[src/rtl/alu_pkg.sv]
// Shared definitions for the packed-instruction ALU interface: opcodes,
// instruction field layout, result width and the initiator FSM states.
package alu_pkg;

  localparam int OPND_W   = 3;
  localparam int OP_W     = 2;
  localparam int INSTR_W  = 8;
  localparam int RESULT_W = 6;

  localparam int A_LSB  = 0;
  localparam int B_LSB  = 3;
  localparam int OP_LSB = 6;

  typedef enum logic [OP_W-1:0] {
    OP_ADD = 2'b00,
    OP_SUB = 2'b01,
    OP_MUL = 2'b10,
    OP_DIV = 2'b11
  } alu_op_e;

  typedef enum logic [1:0] {
    ST_IDLE  = 2'b00,
    ST_ISSUE = 2'b01,
    ST_WAIT  = 2'b10,
    ST_RESP  = 2'b11
  } state_e;

  function automatic logic is_div_by_zero(input alu_op_e op, input logic [OPND_W-1:0] b);
    return (op == OP_DIV) && (b == '0);
  endfunction

endpackage

[src/rtl/alu_golden_calc.sv]
// Combinational golden model of the ALU core: operands zero-extended to 8 bits,
// result is the full 8-bit value (callers compare the low RESULT_W bits).
module alu_golden_calc
  import alu_pkg::*;
(
  input  alu_op_e                  i_op,
  input  logic [OPND_W-1:0]        i_a,
  input  logic [OPND_W-1:0]        i_b,
  output logic [INSTR_W-1:0]       o_golden,
  output logic                     o_div_by_zero
);

  logic [INSTR_W-1:0] w_a8;
  logic [INSTR_W-1:0] w_b8;

  assign w_a8          = {{(INSTR_W-OPND_W){1'b0}}, i_a};
  assign w_b8          = {{(INSTR_W-OPND_W){1'b0}}, i_b};
  assign o_div_by_zero = is_div_by_zero(i_op, i_b);

  // NOTE: every output of a combinational block gets a default first, so no path can infer a latch.
  always_comb begin
    o_golden = '0;
    case (i_op)
      OP_ADD: o_golden = w_a8 + w_b8;
      OP_SUB: o_golden = w_a8 - w_b8;
      OP_MUL: o_golden = w_a8 * w_b8;
      OP_DIV: if (!o_div_by_zero) o_golden = w_a8 / w_b8;
      default: o_golden = '0;
    endcase
  end

endmodule

[src/rtl/alu_cmd_initiator.sv]
// Initiator for the packed-instruction ALU: packs requests into instruction bytes,
// pulses the ALU enable, checks the registered result and returns it with statistics.
module alu_cmd_initiator
  import alu_pkg::*;
#(
  parameter int SETTLE_CYCLES = 1,
  parameter int CNT_W         = 8
) (
  input  logic                 clk,
  input  logic                 rst,
  input  logic                 req_valid,
  output logic                 req_ready,
  input  logic [1:0]           req_op,
  input  logic [2:0]           req_a,
  input  logic [2:0]           req_b,
  output logic [7:0]           alu_instr,
  output logic                 alu_ena,
  input  logic [7:0]           alu_out,
  output logic                 rsp_valid,
  input  logic                 rsp_ready,
  output logic [5:0]           rsp_result,
  output logic [1:0]           rsp_op,
  output logic                 rsp_err,
  output logic                 rsp_mismatch,
  output logic                 busy,
  output logic [CNT_W-1:0]     op_count,
  output logic [CNT_W-1:0]     err_count
);

  localparam int SETTLE_W = 4;

  state_e               r_state;
  state_e               w_next;
  alu_op_e              r_op;
  logic [OPND_W-1:0]    r_a;
  logic [OPND_W-1:0]    r_b;
  logic [SETTLE_W-1:0]  r_settle;
  logic [RESULT_W-1:0]  r_rsp_result;
  alu_op_e              r_rsp_op;
  logic                 r_rsp_err;
  logic                 r_rsp_mismatch;
  logic [CNT_W-1:0]     r_op_count;
  logic [CNT_W-1:0]     r_err_count;

  logic                 w_accept;
  logic                 w_req_dz;
  logic                 w_settle_dec;
  logic                 w_capture;
  logic                 w_consume;
  logic                 w_mismatch;
  logic [INSTR_W-1:0]   w_golden;
  logic                 w_unused_dz;
  logic                 w_unused_golden_hi;

  alu_golden_calc u_golden (
    .i_op          (r_op),
    .i_a           (r_a),
    .i_b           (r_b),
    .o_golden      (w_golden),
    .o_div_by_zero (w_unused_dz)
  );

  assign w_unused_golden_hi = ^w_golden[INSTR_W-1:RESULT_W];
  assign w_req_dz   = is_div_by_zero(alu_op_e'(req_op), req_b);
  assign w_mismatch = (alu_out[RESULT_W-1:0] != w_golden[RESULT_W-1:0]) ||
                      (alu_out[OP_LSB +: OP_W] != r_op);

  // NOTE: state registers use non-blocking assignments so every flop samples pre-edge values.
  always_ff @(posedge clk) begin
    if (rst) r_state <= ST_IDLE;
    else     r_state <= w_next;
  end

  always_comb begin
    w_next       = r_state;
    w_accept     = 1'b0;
    w_settle_dec = 1'b0;
    w_capture    = 1'b0;
    w_consume    = 1'b0;
    case (r_state)
      ST_IDLE: begin
        if (req_valid && req_ready) begin
          w_accept = 1'b1;
          w_next   = w_req_dz ? ST_RESP : ST_ISSUE;
        end
      end
      ST_ISSUE: w_next = ST_WAIT;
      ST_WAIT: begin
        if (r_settle == '0) begin
          w_capture = 1'b1;
          w_next    = ST_RESP;
        end else begin
          w_settle_dec = 1'b1;
        end
      end
      ST_RESP: begin
        if (rsp_ready) begin
          w_consume = 1'b1;
          w_next    = ST_IDLE;
        end
      end
      default: w_next = ST_IDLE;
    endcase
  end

  always_ff @(posedge clk) begin
    if (rst) begin
      r_op           <= OP_ADD;
      r_a            <= '0;
      r_b            <= '0;
      r_settle       <= '0;
      r_rsp_result   <= '0;
      r_rsp_op       <= OP_ADD;
      r_rsp_err      <= 1'b0;
      r_rsp_mismatch <= 1'b0;
      r_op_count     <= '0;
      r_err_count    <= '0;
    end else begin
      if (w_accept) begin
        r_op     <= alu_op_e'(req_op);
        r_a      <= req_a;
        r_b      <= req_b;
        r_settle <= SETTLE_W'(SETTLE_CYCLES - 1);
        // A rejected divide skips the ALU entirely and answers straight from IDLE.
        if (w_req_dz) begin
          r_rsp_result   <= '0;
          r_rsp_op       <= alu_op_e'(req_op);
          r_rsp_err      <= 1'b1;
          r_rsp_mismatch <= 1'b0;
        end
      end
      if (w_settle_dec) r_settle <= r_settle - 1'b1;
      if (w_capture) begin
        r_rsp_result   <= alu_out[RESULT_W-1:0];
        r_rsp_op       <= r_op;
        r_rsp_err      <= 1'b0;
        r_rsp_mismatch <= w_mismatch;
      end
      if (w_consume) begin
        if (r_op_count != '1) r_op_count <= r_op_count + 1'b1;
        if ((r_rsp_err || r_rsp_mismatch) && (r_err_count != '1))
          r_err_count <= r_err_count + 1'b1;
      end
    end
  end

  // The instruction stays on the bus through WAIT so the ALU's opcode echo remains valid.
  assign alu_instr    = ((r_state == ST_ISSUE) || (r_state == ST_WAIT)) ?
                        {r_op, r_b, r_a} : '0;
  assign alu_ena      = (r_state == ST_ISSUE);
  assign req_ready    = (r_state == ST_IDLE) && !rst;
  assign rsp_valid    = (r_state == ST_RESP);
  assign busy         = (r_state != ST_IDLE);
  assign rsp_result   = r_rsp_result;
  assign rsp_op       = r_rsp_op;
  assign rsp_err      = r_rsp_err;
  assign rsp_mismatch = r_rsp_mismatch;
  assign op_count     = r_op_count;
  assign err_count    = r_err_count;

endmodule

[config.mk]
export PLATFORM = asap7
export DESIGN_NAME = alu_cmd_initiator
export DESIGN_NICKNAME = d
export VERILOG_FILES = /design/src/rtl/alu_pkg.sv /design/src/rtl/alu_golden_calc.sv /design/src/rtl/alu_cmd_initiator.sv
export SDC_FILE = /design/constraint.sdc
export NUM_CORES = 1
export LEC_CHECK = 0
export CORE_UTILIZATION = 50
export CORNER = TC
export CTS_BUF_LIST = BUFx8_ASAP7_75t_R
export CTS_CLUSTER_DIAMETER = 20
export DETAILED_ROUTE_END_ITERATION = 10
export DONT_BUFFER_PORTS = 1
export MAX_ROUTING_LAYER = M5
export PLACE_DENSITY = 0.68
export SYNTH_ARGS = -nofsm -noshare
export SYNTH_HDL_FRONTEND = slang
export SYNTH_SLANG_ARGS = --single-unit
[constraint.sdc]
# times in ps, capacitances in fF
create_clock -name clk -period 816 [get_ports clk]
set_input_delay 0 -clock clk [delete_from_list [all_inputs] [get_ports clk]]
set_output_delay 0 -clock clk [all_outputs]
set_load 1 [all_outputs]
=== Word-level counts from Yosys, hierarchy flattened ===
Index checks and enable logic that the tools add are counted.

* Flip-flop bits (word level): 40
* Input bits: 20
* Word-level logic and storage cells: 83

* Add/sub/neg operators: 5
* $mul: 1
* Divide/modulo/power cells: 1
* Eq/ne operators: 14
* Multiplexer cells: 27
* Reductions and logical operators: 24

{| class="wikitable"
|+ Operators with widths
! cell !! count
|-
| 6-bit two-way mux || 4
|-
| 6-bit one-hot mux with 4 select lines || 1
|-
| 8-bit by 1-bit adder with 8-bit output, second input constant || 2
|-
| 8-bit != test, second input constant || 2
|-
| 2-bit two-way mux || 7
|-
| 1-bit two-way mux || 11
|-
| 2-bit equality test, second input constant || 5
|-
| 3-bit by 3-bit divider with 8-bit output || 1
|-
| 4-bit two-way mux || 2
|-
| 8-bit two-way mux || 1
|-
| 2-bit one-hot mux with 4 select lines || 1
|-
| 2-bit AND reduction || 4
|-
| 2-bit nonzero test || 4
|-
| 3-bit logical NOT || 2
|-
| 3-bit by 3-bit multiplier with 6-bit output || 1
|-
| 6-bit != test || 1
|-
| 1-bit logical AND || 5
|-
| 3-bit by 3-bit adder with 4-bit output || 1
|-
| 2-bit by 1-bit equality test with 1-bit output, second input constant || 2
|-
| 2-bit logical NOT || 2
|-
| 4-bit logical NOT || 1
|-
| 2-bit != test, second input constant || 2
|-
| 3-bit by 3-bit subtractor with 4-bit output || 1
|-
| 4-bit by 1-bit subtractor with 4-bit output, second input constant || 1
|-
| 6 further kinds || 8
|}

=== Depth between registers and ports, before layout ===
Gate-level depths: netlist (run 1).

* Depth in word-level cells: 7
* Depth in mapped cells: 12
* Depth with buffers taken out: 11

=== Hierarchy ===
Synthesis (run 1) repeated with hierarchy kept, for this count alone.

* Cell total of the unflattened synthesis: 316
* Area total of the unflattened synthesis: 37.573 um^2

{| class="wikitable"
|+ By module, submodules not included
! module !! instances !! cells an instance !! area an instance (um^2) !! sequential area each (um^2)
|-
| alu_cmd_initiator || 1 || 242 || 29.962 || 11.664
|-
| alu_golden_calc || 1 || 74 || 7.611 || 0.000
|}

=== Worst setup path after synthesis (run 1) ===
Ideal clock, no wire load.

* Path type: reg2reg
* Start point: reg r_b[1]
* End point: reg r_rsp_mismatch (netlist: rsp_mismatch)
* Setup time: 6.2 ps
* Arrival: 433.7 ps
* Setup slack: 376.1 ps
* Cell stages (with the launch flop): 12
* Path buffers: 0
* Cell sequence: DFFHQNx1 > OR2x2 > INVx2 > FAx1 > OR2x2 > FAx1 > INVx1 > AND5x1 > AO221x1 > XNOR2x2 > OR5x1 > OA31x2

* Cells in the longest elaborated chain, start to end: 7

{| class="wikitable"
|+ RTL lines
! what !! RTL line !! RTL
|-
| start, declared || alu_cmd_initiator.sv:36 || <nowiki>logic [OPND_W-1:0] r_b;</nowiki>
|-
| start signal, assigned || alu_cmd_initiator.sv:122 || <nowiki>r_b <= req_b;</nowiki>
|-
| branches (longest 3 deep; another with 3-bit by 3-bit divider with 8-bit output) || -- ||
|-
| 6-bit one-hot mux with 4 select lines * || alu_golden_calc.sv:23 || <nowiki>case (i_op)</nowiki>
|-
| 6-bit != test * || alu_cmd_initiator.sv:65 || <nowiki>assign w_mismatch = (alu_out[RESULT_W-1:0] != w_golden[RESULT_W-1:0]) ||</nowiki>
|-
| 1-bit logical OR * || alu_cmd_initiator.sv:65 ||
|-
| 1-bit two-way mux * || alu_cmd_initiator.sv:133 || <nowiki>if (w_capture) begin</nowiki>
|-
| end signal, assigned || alu_cmd_initiator.sv:137 || <nowiki>r_rsp_mismatch <= w_mismatch;</nowiki>
|-
| end, declared || alu_cmd_initiator.sv:41 || <nowiki>logic r_rsp_mismatch;</nowiki>
|}

Mark *: on every way between the ends.
A chain may end at the register's enable or synchronous reset.

=== Worst setup path after layout (run 1) ===
* Start point: reg r_a[1]
* End point: reg r_rsp_mismatch (netlist: rsp_mismatch)

* Cells in the longest elaborated chain, start to end: 6

{| class="wikitable"
|+ RTL lines
! what !! RTL line !! RTL
|-
| start, declared || alu_cmd_initiator.sv:35 || <nowiki>logic [OPND_W-1:0] r_a;</nowiki>
|-
| start signal, assigned || alu_cmd_initiator.sv:121 || <nowiki>r_a <= req_a;</nowiki>
|-
| 3-bit by 3-bit divider with 8-bit output || alu_golden_calc.sv:27 || <nowiki>OP_DIV: if (!o_div_by_zero) o_golden = w_a8 / w_b8;</nowiki>
|-
| 6-bit two-way mux || alu_golden_calc.sv:27 ||
|-
| 6-bit one-hot mux with 4 select lines * || alu_golden_calc.sv:23 ||
|-
| 6-bit != test * || alu_cmd_initiator.sv:65 ||
|-
| 1-bit logical OR * || alu_cmd_initiator.sv:65 ||
|-
| 1-bit two-way mux * || alu_cmd_initiator.sv:133 ||
|}

Mark *: on every way between the ends. The rest lies on a longest branch, timed or not.

==> impl_metrics.env, run 1 <==
export IMPL_outcome="finished clean"
export IMPL_slew_headroom_pct=41.00
export IMPL_die_area_um2=113.6
export IMPL_worstMarginPinSlew_ps=188.8
export IMPL_yosys_most_used_dff="DFFHQNx1"
export IMPL_wl_m2_um=312
export IMPL_synthSimpleGateAreaFrac_pct=29.79
export IMPL_via_count=2728
export IMPL_h_tree_depth=2
export IMPL_layout_setup_ws_ps=334.3
export IMPL_drv_cap=0
export IMPL_ys_top_cells_by_area="DFFHQNx1 (31%), NOR2x1 (6.5%), INVx1 (5.8%)"
export IMPL_power_switching_mw=0.04309
export IMPL_fin_skew_ps=3.446
export IMPL_drtIter0Drc=61
export IMPL_combPwrFrac_pct=21.0
export IMPL_yosysTopAreaCellShare_pct=31.12
export IMPL_ys_top_cells_by_count="INVx1 (50), DFFHQNx1 (40), NOR2x1 (28), AO21x1 (21), AND3x1 (17)"
export IMPL_n_antenna_cell=0
export IMPL_clockPowerShare_pct=32.2
export IMPL_synth_nets=337
export IMPL_rsz0062_at_grt="no"
export IMPL_syn_area_um2=37.49
export IMPL_grt_total_usage_pct=10.69
export IMPL_grt_overflow=0
export IMPL_io_buffer_count=0
export IMPL_drv_slew=0
export IMPL_cp_start_kind="register"
export IMPL_hpwl_um=542.1
export IMPL_wirelength_um=741
export IMPL_synth_compound_area_share_pct=20.85
export IMPL_cts_tree="built"
export IMPL_synth_seq_cells=40
export IMPL_worstPathMaxFanout=11
export IMPL_seqPwrFrac_pct=46.8
export IMPL_avgRoutedWirePerCell_um=1.803
export IMPL_synthArstFlopShare_pct=0
export IMPL_core_area_um2=71.86
export IMPL_numCtsBuffers=5
export IMPL_grt_max_degree=28
export IMPL_final_hold_violation_count=0
export IMPL_rows=31
export IMPL_ir_drop_v=0.001203
export IMPL_p_per_area_nw_per_um2=3381
export IMPL_critPathRequiredTime_ps=861
export IMPL_synth_fa_ha_area_share_pct=2.878
export IMPL_yosys_area_top_type="DFFHQNx1"
export IMPL_synth_most_common_cell="INVx1"
export IMPL_finalCriticalPeriod_ps=481.7
export IMPL_power_leakage_nw=37.09
export IMPL_gp_congestion=0.5611
export IMPL_critical_path_class="register to register"
export IMPL_place_worst_setup_slack_ps=358.3
export IMPL_avgViaCountPerCell=6.637
export IMPL_internal_power_mw=0.09939
export IMPL_postCtsSetupBuffers=0
export IMPL_ant_nets=0
export IMPL_clk_latency_ps=49
export IMPL_syn_inst=313
export IMPL_syn_area_per_cell_um2=0.1198
export IMPL_power_total_mw=0.1425
export IMPL_ys_warnings_count=1
export IMPL_io_pin_count=58
export IMPL_arrival_ps=526
export IMPL_area_growth_pct=12.45
export IMPL_clk_pin_slew_ps=18
export IMPL_clock_path_buffers=2
export IMPL_yosysSeqAreaShare_pct=31.12
export IMPL_first_pass_iters=2
export IMPL_route_detailed_drc=0
export IMPL_wl_m4_um=62
export IMPL_wl_m3_um=341
export IMPL_cts_sinks=40
export IMPL_cts_resized=0
export IMPL_fillerInstances=420
export IMPL_grt_pass1_vias=2632
export IMPL_swShare_pct=30.24
export IMPL_finalCritPeriodShare_pct=59.03
export IMPL_drive_gt1_share_pct=32.09
export IMPL_yosys_area_share_xor_xnor_pct=5.212
export IMPL_tns_ps=0
export IMPL_netlist_cell_type_count=38
export IMPL_initial_core_util_pct=52.16
export IMPL_root_buffer="BUFx8"
export IMPL_setup_viol=0
export IMPL_grt_pass1_wl_um=1211
export IMPL_synth_comb_area_leader="simple AND/OR/NAND/NOR gates"
export IMPL_die_y_um=10.66
export IMPL_end_kind="register"
export IMPL_hold_path_class="primary input to register"
export IMPL_die_x_um=10.66
export IMPL_nNetsFinal=372
export IMPL_fmax_ghz=2.076
what timing repair did:
item                       in CTS  in global routing
setup endpoints to repair       0                  0
hold buffers                   44                  0
hold endpoints to repair       25                  0
power by group through the flow:
stage	Combinational (mW)	Clock [mW]	Sequential, mW
global route	0.0315	0.0477	0.0671
floorplan	0.0285	0	0.0652
global placement	0.0250	0	0.0688
CTS	0.0299	0.0465	0.0668
detailed placement	0.0251	0	0.0689
finish	0.0299	0.0459	0.0668
cell usage in the layout, fill, tap and decap left out, types with 9 or more instances in the layout:
master	count
NAND2x1	13
BUFx2	44
OR3x1	13
OAI21x1	9
OR2x2	10
INVx1	50
AND3x1	17
AO21x1	21
DFFHQNx1	40
AND2x2	15
NOR2x1	28
per-layer routing:
layer  part of all wire, %  vias up  track usage, %
M6                       0        0               -
M3                      46      135           16.00
M1                       -     1107               -
M7                       0        -               -
M5                     3.2        0           1.838
M2                      42     1454           19.38
M4                     8.4       32           2.705
cells by family after synthesis:
family	count (synthesis)
AO/OA/AOI/OAI	67
adder cells (fa/ha/maj)	6
AND/OR/NAND/NOR	120
flip-flops	40
XOR/XNOR	12
buffers and inverters	68
path summary, 6_finish.rpt:
path                                     to  slack, ps  depth (start not counted)                      start
hold / removal     r_settle[1]$_SDFFE_PP0P_          2                          3                        rst
setup reg to reg  rsp_mismatch$_SDFFE_PP0P_        334                         12        r_a[1]$_SDFFE_PP0P_
setup / recovery  rsp_mismatch$_SDFFE_PP0P_        334                         12        r_a[1]$_SDFFE_PP0P_
hold reg to reg   err_count[6]$_SDFFE_PP0P_         58                          1  err_count[6]$_SDFFE_PP0P_
state kept, by name, summed over array words and instances (netlist names):
signal,flops
err_count,8
op_count,8
r_a,3
r_b,3
r_op,2
r_settle,4
r_state,2
rsp_err,1
rsp_mismatch,1
rsp_op,2
rsp_result,6
final cells by class:
class	count	area, um2	share of cell area [%]
clock inverter	3	0.2770	0.6572
inverter	52	2.304	5.465
tap	62	1.808	4.289
multi-input combinational	205	22.02	52.23
clock buffer	5	0.8748	2.075
sequential	40	11.66	27.67
timing repair buffer	44	3.208	7.610
critical path, cell delays in order, from the launching register on:
cell	delay [ps]
DFFHQNx1	89
OR2x2	48
INVx2	15
FAx1	57
OR2x2	35
FAx1	21
INVx1	20
AND5x1	41
AO221x1	23
XNOR2x2	35
OR5x1	48
OA31x2	25
BUFx2	19
through the flow:
stage	instance area, um2	utilization (%)	instances	hold WS [ps]
after floorplan	37.49	-	313	8.198
after global placement	37.79	52.59	359	-3.002
after detailed placement	37.79	52.59	359	-2.494
after CTS	42.15	58.65	411	2.393
after global routing	42.15	58.65	411	3.857
final	42.15	58.65	411	2.099
Power figures use the tool's default switching activity.
==> inputs of run 2 (changes only) <==
--- a/config.mk
+++ b/config.mk
@@ -5,6 +5,7 @@
 export SDC_FILE = /design/constraint.sdc
 export NUM_CORES = 1
 export LEC_CHECK = 0
+export ABC_AREA = 1
 export CORE_UTILIZATION = 50
 export CORNER = TC
 export CTS_BUF_LIST = BUFx8_ASAP7_75t_R
@@ -12,7 +13,7 @@
 export DETAILED_ROUTE_END_ITERATION = 10
 export DONT_BUFFER_PORTS = 1
 export MAX_ROUTING_LAYER = M5
-export PLACE_DENSITY = 0.68
+export PLACE_DENSITY = 0.7
 export SYNTH_ARGS = -nofsm -noshare
 export SYNTH_HDL_FRONTEND = slang
 export SYNTH_SLANG_ARGS = --single-unit
==> constraint.sdc (replaced) <==
# times in ps, capacitances in fF
create_clock -name clk -period 426 [get_ports clk]
set_input_delay 0 -clock clk [delete_from_list [all_inputs] [get_ports clk]]
set_output_delay 0 -clock clk [all_outputs]
set_load 1 [all_outputs]
==> impl_metrics.env, run 2 <==
export IMPL_cpMaxStageDelayCell="FAx1"
export IMPL_yosysSeqAreaShare_pct=29.24
export IMPL_combPwrFrac_pct=26.0
export IMPL_io_pin_count=58
export IMPL_wl_m4_um=56
export IMPL_seqPwrFrac_pct=42.1
export IMPL_power_total_mw=0.2895
export IMPL_setup_viol=0
export IMPL_swShare_pct=30.84
export IMPL_route_detailed_drc=0
export IMPL_r2r_start="r_a[2]$_SDFFE_PP0P_"
export IMPL_die_area_um2=119.5
export IMPL_cp_start_kind="register"
export IMPL_r2r_setup_slack_ps=19
export IMPL_critical_path_class="register to register"
export IMPL_syn_area_per_cell_um2=0.1127
export IMPL_power_leakage_nw=41.70
export IMPL_clk_latency_ps=48
export IMPL_hpwl_um=579.9
export IMPL_yosysTopAreaCellShare_pct=29.24
export IMPL_core_area_um2=76.52
export IMPL_drtIter0Drc=53
export IMPL_h_tree_depth=2
export IMPL_grt_pass1_wl_um=1275
export IMPL_avgRoutedWirePerCell_um=1.649
export IMPL_wl_m2_um=316
export IMPL_syn_inst=354
export IMPL_p_per_area_nw_per_um2=6308
export IMPL_ys_warnings_count=1
export IMPL_grt_total_usage_pct=10.45
export IMPL_yosys_area_top_type="DFFHQNx1"
export IMPL_ys_top_cells_by_area="DFFHQNx1 (29%), NOR2x1 (8.3%), INVx1 (6.8%)"
export IMPL_fmax_ghz=2.460
export IMPL_highest_layer="M5"
export IMPL_wirelength_um=765
export IMPL_n_antenna_cell=0
export IMPL_slowest_delay_ps=58
export IMPL_worstMarginPinSlew_ps=215.9
export IMPL_grt_overflow=0
export IMPL_ant_nets=0
export IMPL_drive_gt1_share_pct=31.75
export IMPL_critPathRequiredTime_ps=462
export IMPL_final_hold_violation_count=0
export IMPL_wl_m3_um=356
export IMPL_slew_headroom_pct=32.52
export IMPL_first_pass_iters=4
export IMPL_yosys_most_used_dff="DFFHQNx1"
export IMPL_final_common_cell="INVx1"
export IMPL_crit_start="r_a[2]$_SDFFE_PP0P_"
export IMPL_synth_most_common_cell="INVx1"
export IMPL_grt_max_degree=32
export IMPL_arrival_ps=443
export IMPL_clockPowerShare_pct=31.9
export IMPL_tns_ps=0
export IMPL_grt_pass1_vias=2848
export IMPL_rr_endpoint="rsp_mismatch$_SDFFE_PP0P_"
export IMPL_postCtsSetupBuffers=0
export IMPL_die_x_um=10.93
export IMPL_hold_path_class="primary input to register"
export IMPL_initial_core_util_pct=52.13
export IMPL_worstRegToRegCells=15
export IMPL_layout_common_cells="INVx1 (62), BUFx2 (44), DFFHQNx1 (40)"
export IMPL_min_from="rst"
export IMPL_worstPathMaxFanout=2
export IMPL_io_buffer_count=0
export IMPL_fin_skew_ps=2.392
export IMPL_power_switching_mw=0.08931
export IMPL_crit_chain="INVx1 -> NAND2x2 -> INVx1 -> FAx1 -> OR2x2 -> FAx1 -> NAND2x1 -> OAI21x1 -> OAI21x1 -> AOI21x1 -> NAND2x1 -> NOR2x1 -> NAND2x1 -> OAI21x1 -> AOI21x1"
export IMPL_synthArstFlopShare_pct=0
export IMPL_finalCritPeriodShare_pct=95.44
export IMPL_drv_cap=0
export IMPL_clock_path_buffers=2
export IMPL_ys_top_cells_by_count="INVx1 (62), DFFHQNx1 (40), NOR2x1 (38), NAND2x1 (31), AND3x1 (26)"
export IMPL_cts_tree="built"
export IMPL_nNetsFinal=423
export IMPL_numCtsBuffers=5
export IMPL_die_y_um=10.93
export IMPL_gp_congestion=0.5806
export IMPL_endpoint="rsp_mismatch$_SDFFE_PP0P_"
export IMPL_area_growth_pct=15.06
export IMPL_final_cell_area_um2=45.90
export IMPL_netlist_cell_type_count=34
export IMPL_rows=32
export IMPL_rsz0062_at_grt="no"
export IMPL_place_worst_setup_slack_ps=14.23
export IMPL_ir_drop_v=0.002114
export IMPL_finalCriticalPeriod_ps=406.6
export IMPL_synth_seq_cells=40
export IMPL_syn_area_um2=39.89
export IMPL_layout_setup_ws_ps=19.43
export IMPL_internal_power_mw=0.2002
export IMPL_cts_sinks=40
export IMPL_synth_nets=378
export IMPL_drv_slew=0
export IMPL_via_count=2920
export IMPL_end_kind="register"
export IMPL_final_core_util_pct=59.98
export IMPL_avgViaCountPerCell=6.293
export IMPL_placed_area_um2=41.47
export IMPL_clk_pin_slew_ps=17
export IMPL_outcome="finished clean"
export IMPL_root_buffer="BUFx8"
-- run 2: how the worst min path moves through the flow --
| stage | to | slack, ps | cells after the start |
|---|---|---|---|
| CTS | op_count[2]$_SDFFE_PP0P_ | 0.1 | 3 |
| global route | op_count[2]$_SDFFE_PP0P_ | 2 | 3 |
| finish | op_count[2]$_SDFFE_PP0P_ | 0.04 | 3 |
| global placement | rsp_mismatch$_SDFFE_PP0P_ | -3 | 1 |
| detailed placement | err_count[1]$_SDFFE_PP0P_ | -2 | 1 |
| floorplan | r_op[1]$_SDFFE_PP0P_ | 8 | 1 |
-- run 2: area by class of cell --
cell class	instances	area (um2)
Fill cell	424	30.62
Multi-Input combinational cell	227	23.72
Sequential cell	40	11.66
Timing Repair Buffer	53	3.995
Inverter	72	3.426
Tap cell	64	1.866
Clock buffer	6	1.050
Clock inverter	2	0.1750
-- run 2: critical path, delay by kind of cell (launching register included) --
kind                       cells  cell delay, ps
AOI/OAI and AO/OA              5              71
buffers and inverters          2              32
adders and majority gates      2             115
DFF                            1              55
and+or+nand+nor                6             120
-- run 2: kinds of logic after synthesis --
kind of cell,after synthesis,share of synthesized area (%)
flip-flops,40,29.24
AND/OR/NAND/NOR,129,30.23
adder cells (fa/ha/maj),4,2.047
buffers and inverters,87,11.59
XOR/XNOR,7,2.814
AO/OA/AOI/OAI,87,24.09
-- run 2: repair_timing --
action                                 4_1_cts  5_1_grt
hold buffers                                44        0
gates resized for setup                      0        0
endpoints found under the hold margin       28        0
setup endpoints to repair                    0        1
-- run 2: power groups by stage --
stage	combinational [mW]	clock, mW	sequential, mW
after floorplan	0.0639	0	0.124
after global placement	0.0661	0	0.126
after detailed placement	0.0665	0	0.126
after CTS	0.0754	0.0938	0.122
after global routing	0.0791	0.0966	0.122
final	0.0752	0.0925	0.122
-- run 2: per-stage QoR --
| step | hold slack [ps] | instances |
|---|---|---|
| after floorplan | 8.198 | 354 |
| after global placement | -3.451 | 412 |
| after detailed placement | -2.484 | 412 |
| after CTS | 0.1062 | 464 |
| after global routing | 1.696 | 464 |
| final | 0.04012 | 464 |
-- run 2: per-layer routing --
metal | up-vias | track usage [%]
M6 | 0 | -
M5 | 0 | 2.484
M3 | 137 | 15.55
M2 | 1549 | 18.84
M4 | 36 | 2.260
M7 | - | -
M1 | 1198 | -
==> inputs of run 3 (changes only) <==
--- a/config.mk
+++ b/config.mk
@@ -13,7 +13,7 @@
 export DETAILED_ROUTE_END_ITERATION = 10
 export DONT_BUFFER_PORTS = 1
 export MAX_ROUTING_LAYER = M5
-export PLACE_DENSITY = 0.7
+export PLACE_DENSITY = 0.68
 export SYNTH_ARGS = -nofsm -noshare
 export SYNTH_HDL_FRONTEND = slang
 export SYNTH_SLANG_ARGS = --single-unit
==> constraint.sdc (replaced) <==
# times in ps, capacitances in fF
create_clock -name clk -period 430 [get_ports clk]
set_input_delay 0 -clock clk [delete_from_list [all_inputs] [get_ports clk]]
set_output_delay 0 -clock clk [all_outputs]
set_load 1 [all_outputs]
==> impl_metrics.env, run 3 (synthesis gave the netlist of run 2 again) <==
export IMPL_cts_resized=0
export IMPL_tns_ps=0
export IMPL_internal_power_mw=0.1982
export IMPL_io_pin_count=58
export IMPL_combPwrFrac_pct=25.9
export IMPL_grt_max_degree=32
export IMPL_fmax_ghz=2.463
export IMPL_area_growth_pct=14.88
export IMPL_wl_m2_um=313
export IMPL_root_buffer="BUFx8"
export IMPL_slew_headroom_pct=32.25
export IMPL_n_antenna_cell=0
export IMPL_hpwl_um=586.2
export IMPL_grt_total_usage_pct=10.62
export IMPL_clk_pin_slew_ps=17
export IMPL_ant_nets=0
export IMPL_grt_pass1_vias=2819
export IMPL_gp_congestion=0.5837
export IMPL_worstMarginPinSlew_ps=216.8
export IMPL_final_common_cell="INVx1"
export IMPL_power_leakage_nw=41.60
export IMPL_arrival_ps=442
export IMPL_critical_path_class="register to register"
export IMPL_io_buffer_count=0
export IMPL_drtIter0Drc=52
export IMPL_wl_m3_um=355
export IMPL_fin_skew_ps=2.619
export IMPL_cp_start_kind="register"
export IMPL_nNetsFinal=423
export IMPL_rows=32
export IMPL_drv_slew=0
export IMPL_critPathRequiredTime_ps=466
export IMPL_route_detailed_drc=0
export IMPL_highest_layer="M5"
export IMPL_finalCriticalPeriod_ps=406.1
export IMPL_rsz0062_at_grt="no"
export IMPL_worstRegToRegCells=16
export IMPL_worstPathMaxFanout=2
export IMPL_clockPowerShare_pct=32.0
export IMPL_setup_viol=0
export IMPL_initial_core_util_pct=52.13
export IMPL_h_tree_depth=2
export IMPL_hold_path_class="primary input to register"
export IMPL_layout_setup_ws_ps=23.91
export IMPL_grt_pass1_wl_um=1302
export IMPL_wl_m4_um=57
export IMPL_core_area_um2=76.52
export IMPL_cts_tree="built"
export IMPL_outcome="finished clean"
export IMPL_die_x_um=10.93
export IMPL_clk_latency_ps=49
export IMPL_via_count=2922
export IMPL_avgViaCountPerCell=6.297
export IMPL_swShare_pct=30.83
export IMPL_first_pass_iters=2
export IMPL_die_y_um=10.93
export IMPL_hold_depth=7
export IMPL_avgRoutedWirePerCell_um=1.640
export IMPL_numCtsBuffers=5
export IMPL_grt_overflow=0
export IMPL_wirelength_um=761
export IMPL_finalCritPeriodShare_pct=94.44
export IMPL_clock_path_buffers=2
export IMPL_drv_cap=0
export IMPL_drive_gt1_share_pct=31.50
export IMPL_ir_drop_v=0.001816
export IMPL_place_worst_setup_slack_ps=17.42
export IMPL_seqPwrFrac_pct=42.1
export IMPL_power_switching_mw=0.08836
export IMPL_end_kind="register"
export IMPL_final_hold_violation_count=0
export IMPL_power_total_mw=0.2866
export IMPL_p_per_area_nw_per_um2=6255
export IMPL_hold_slack_ps=0.05330
export IMPL_layout_common_cells="INVx1 (62), BUFx2 (44), DFFHQNx1 (40)"
export IMPL_cts_sinks=40
export IMPL_die_area_um2=119.5
run 3: cell types whose count changed in the layout (fill, tap and decap cells not counted):
cell,change
INVx3,+1
INVx4,-1
NAND2x1,+1
NAND2x2,-1
run 3: critical path, cell delays in order, from the launching register on:
cell      delay [ps]
DFFHQNx1          55
INVx1             15
NAND2x1           19
INVx1             15
FAx1              57
OR2x2             35
FAx1              54
INVx1             20
NOR2x1            17
AOI21x1           14
NAND3x1           15
AOI21x1           13
NAND2x1           14
NOR2x1            13
NAND2x1           13
OAI21x1           11
AOI21x1           14
run 3: per-stage QoR:
| step | instance area [um2] | utilization (%) | instances |
|---|---|---|---|
| after CTS | 45.82 | 59.89 | 464 |
| after detailed placement | 41.39 | 54.10 | 412 |
| after floorplan | 40.05 | - | 354 |
| final | 45.82 | 59.89 | 464 |
| after global placement | 41.39 | 54.10 | 412 |
| after global routing | 45.82 | 59.89 | 464 |
run 3: final timing paths:
path,start,end,slack (ps)
max reg2reg,r_a[2]$_SDFFE_PP0P_,rsp_mismatch$_SDFFE_PP0P_,24
min,alu_out[5],rsp_mismatch$_SDFFE_PP0P_,0.05
max,r_a[2]$_SDFFE_PP0P_,rsp_mismatch$_SDFFE_PP0P_,24
min reg2reg,rsp_op[1]$_SDFFE_PP0P_,rsp_op[1]$_SDFFE_PP0P_,60
run 3: layout make-up:
class,count,area [um2]
inverter,72,3.412
multi-input combinational,227,23.66
sequential,40,11.66
clock buffer,6,1.050
timing repair buffer,53,3.995
tap,64,1.866
clock inverter,2,0.1750
fill,436,30.69
run 3: metal layers:
metal	GRT usage [%]	up-vias
M1	-	1198
M2	19.20	1557
M7	-	-
M6	-	0
M5	2.312	0
M4	2.592	35
M3	15.70	132
run 3: power groups by stage:
stage	clock, mW	sequential (mW)	combinational, mW
floorplan	0	0.123	0.0629
detailed placement	0	0.125	0.0657
CTS	0.0925	0.121	0.0744
global route	0.0960	0.121	0.0783
finish	0.0918	0.121	0.0742
global placement	0	0.125	0.0655
run 3: what timing repair did:
| item | in CTS | in global routing |
|---|---|---|
| setup buffers | 0 | 0 |
| endpoints found under the hold margin | 28 | 0 |
| setup endpoints to repair | 0 | 1 |
| hold buffers | 44 | 0 |
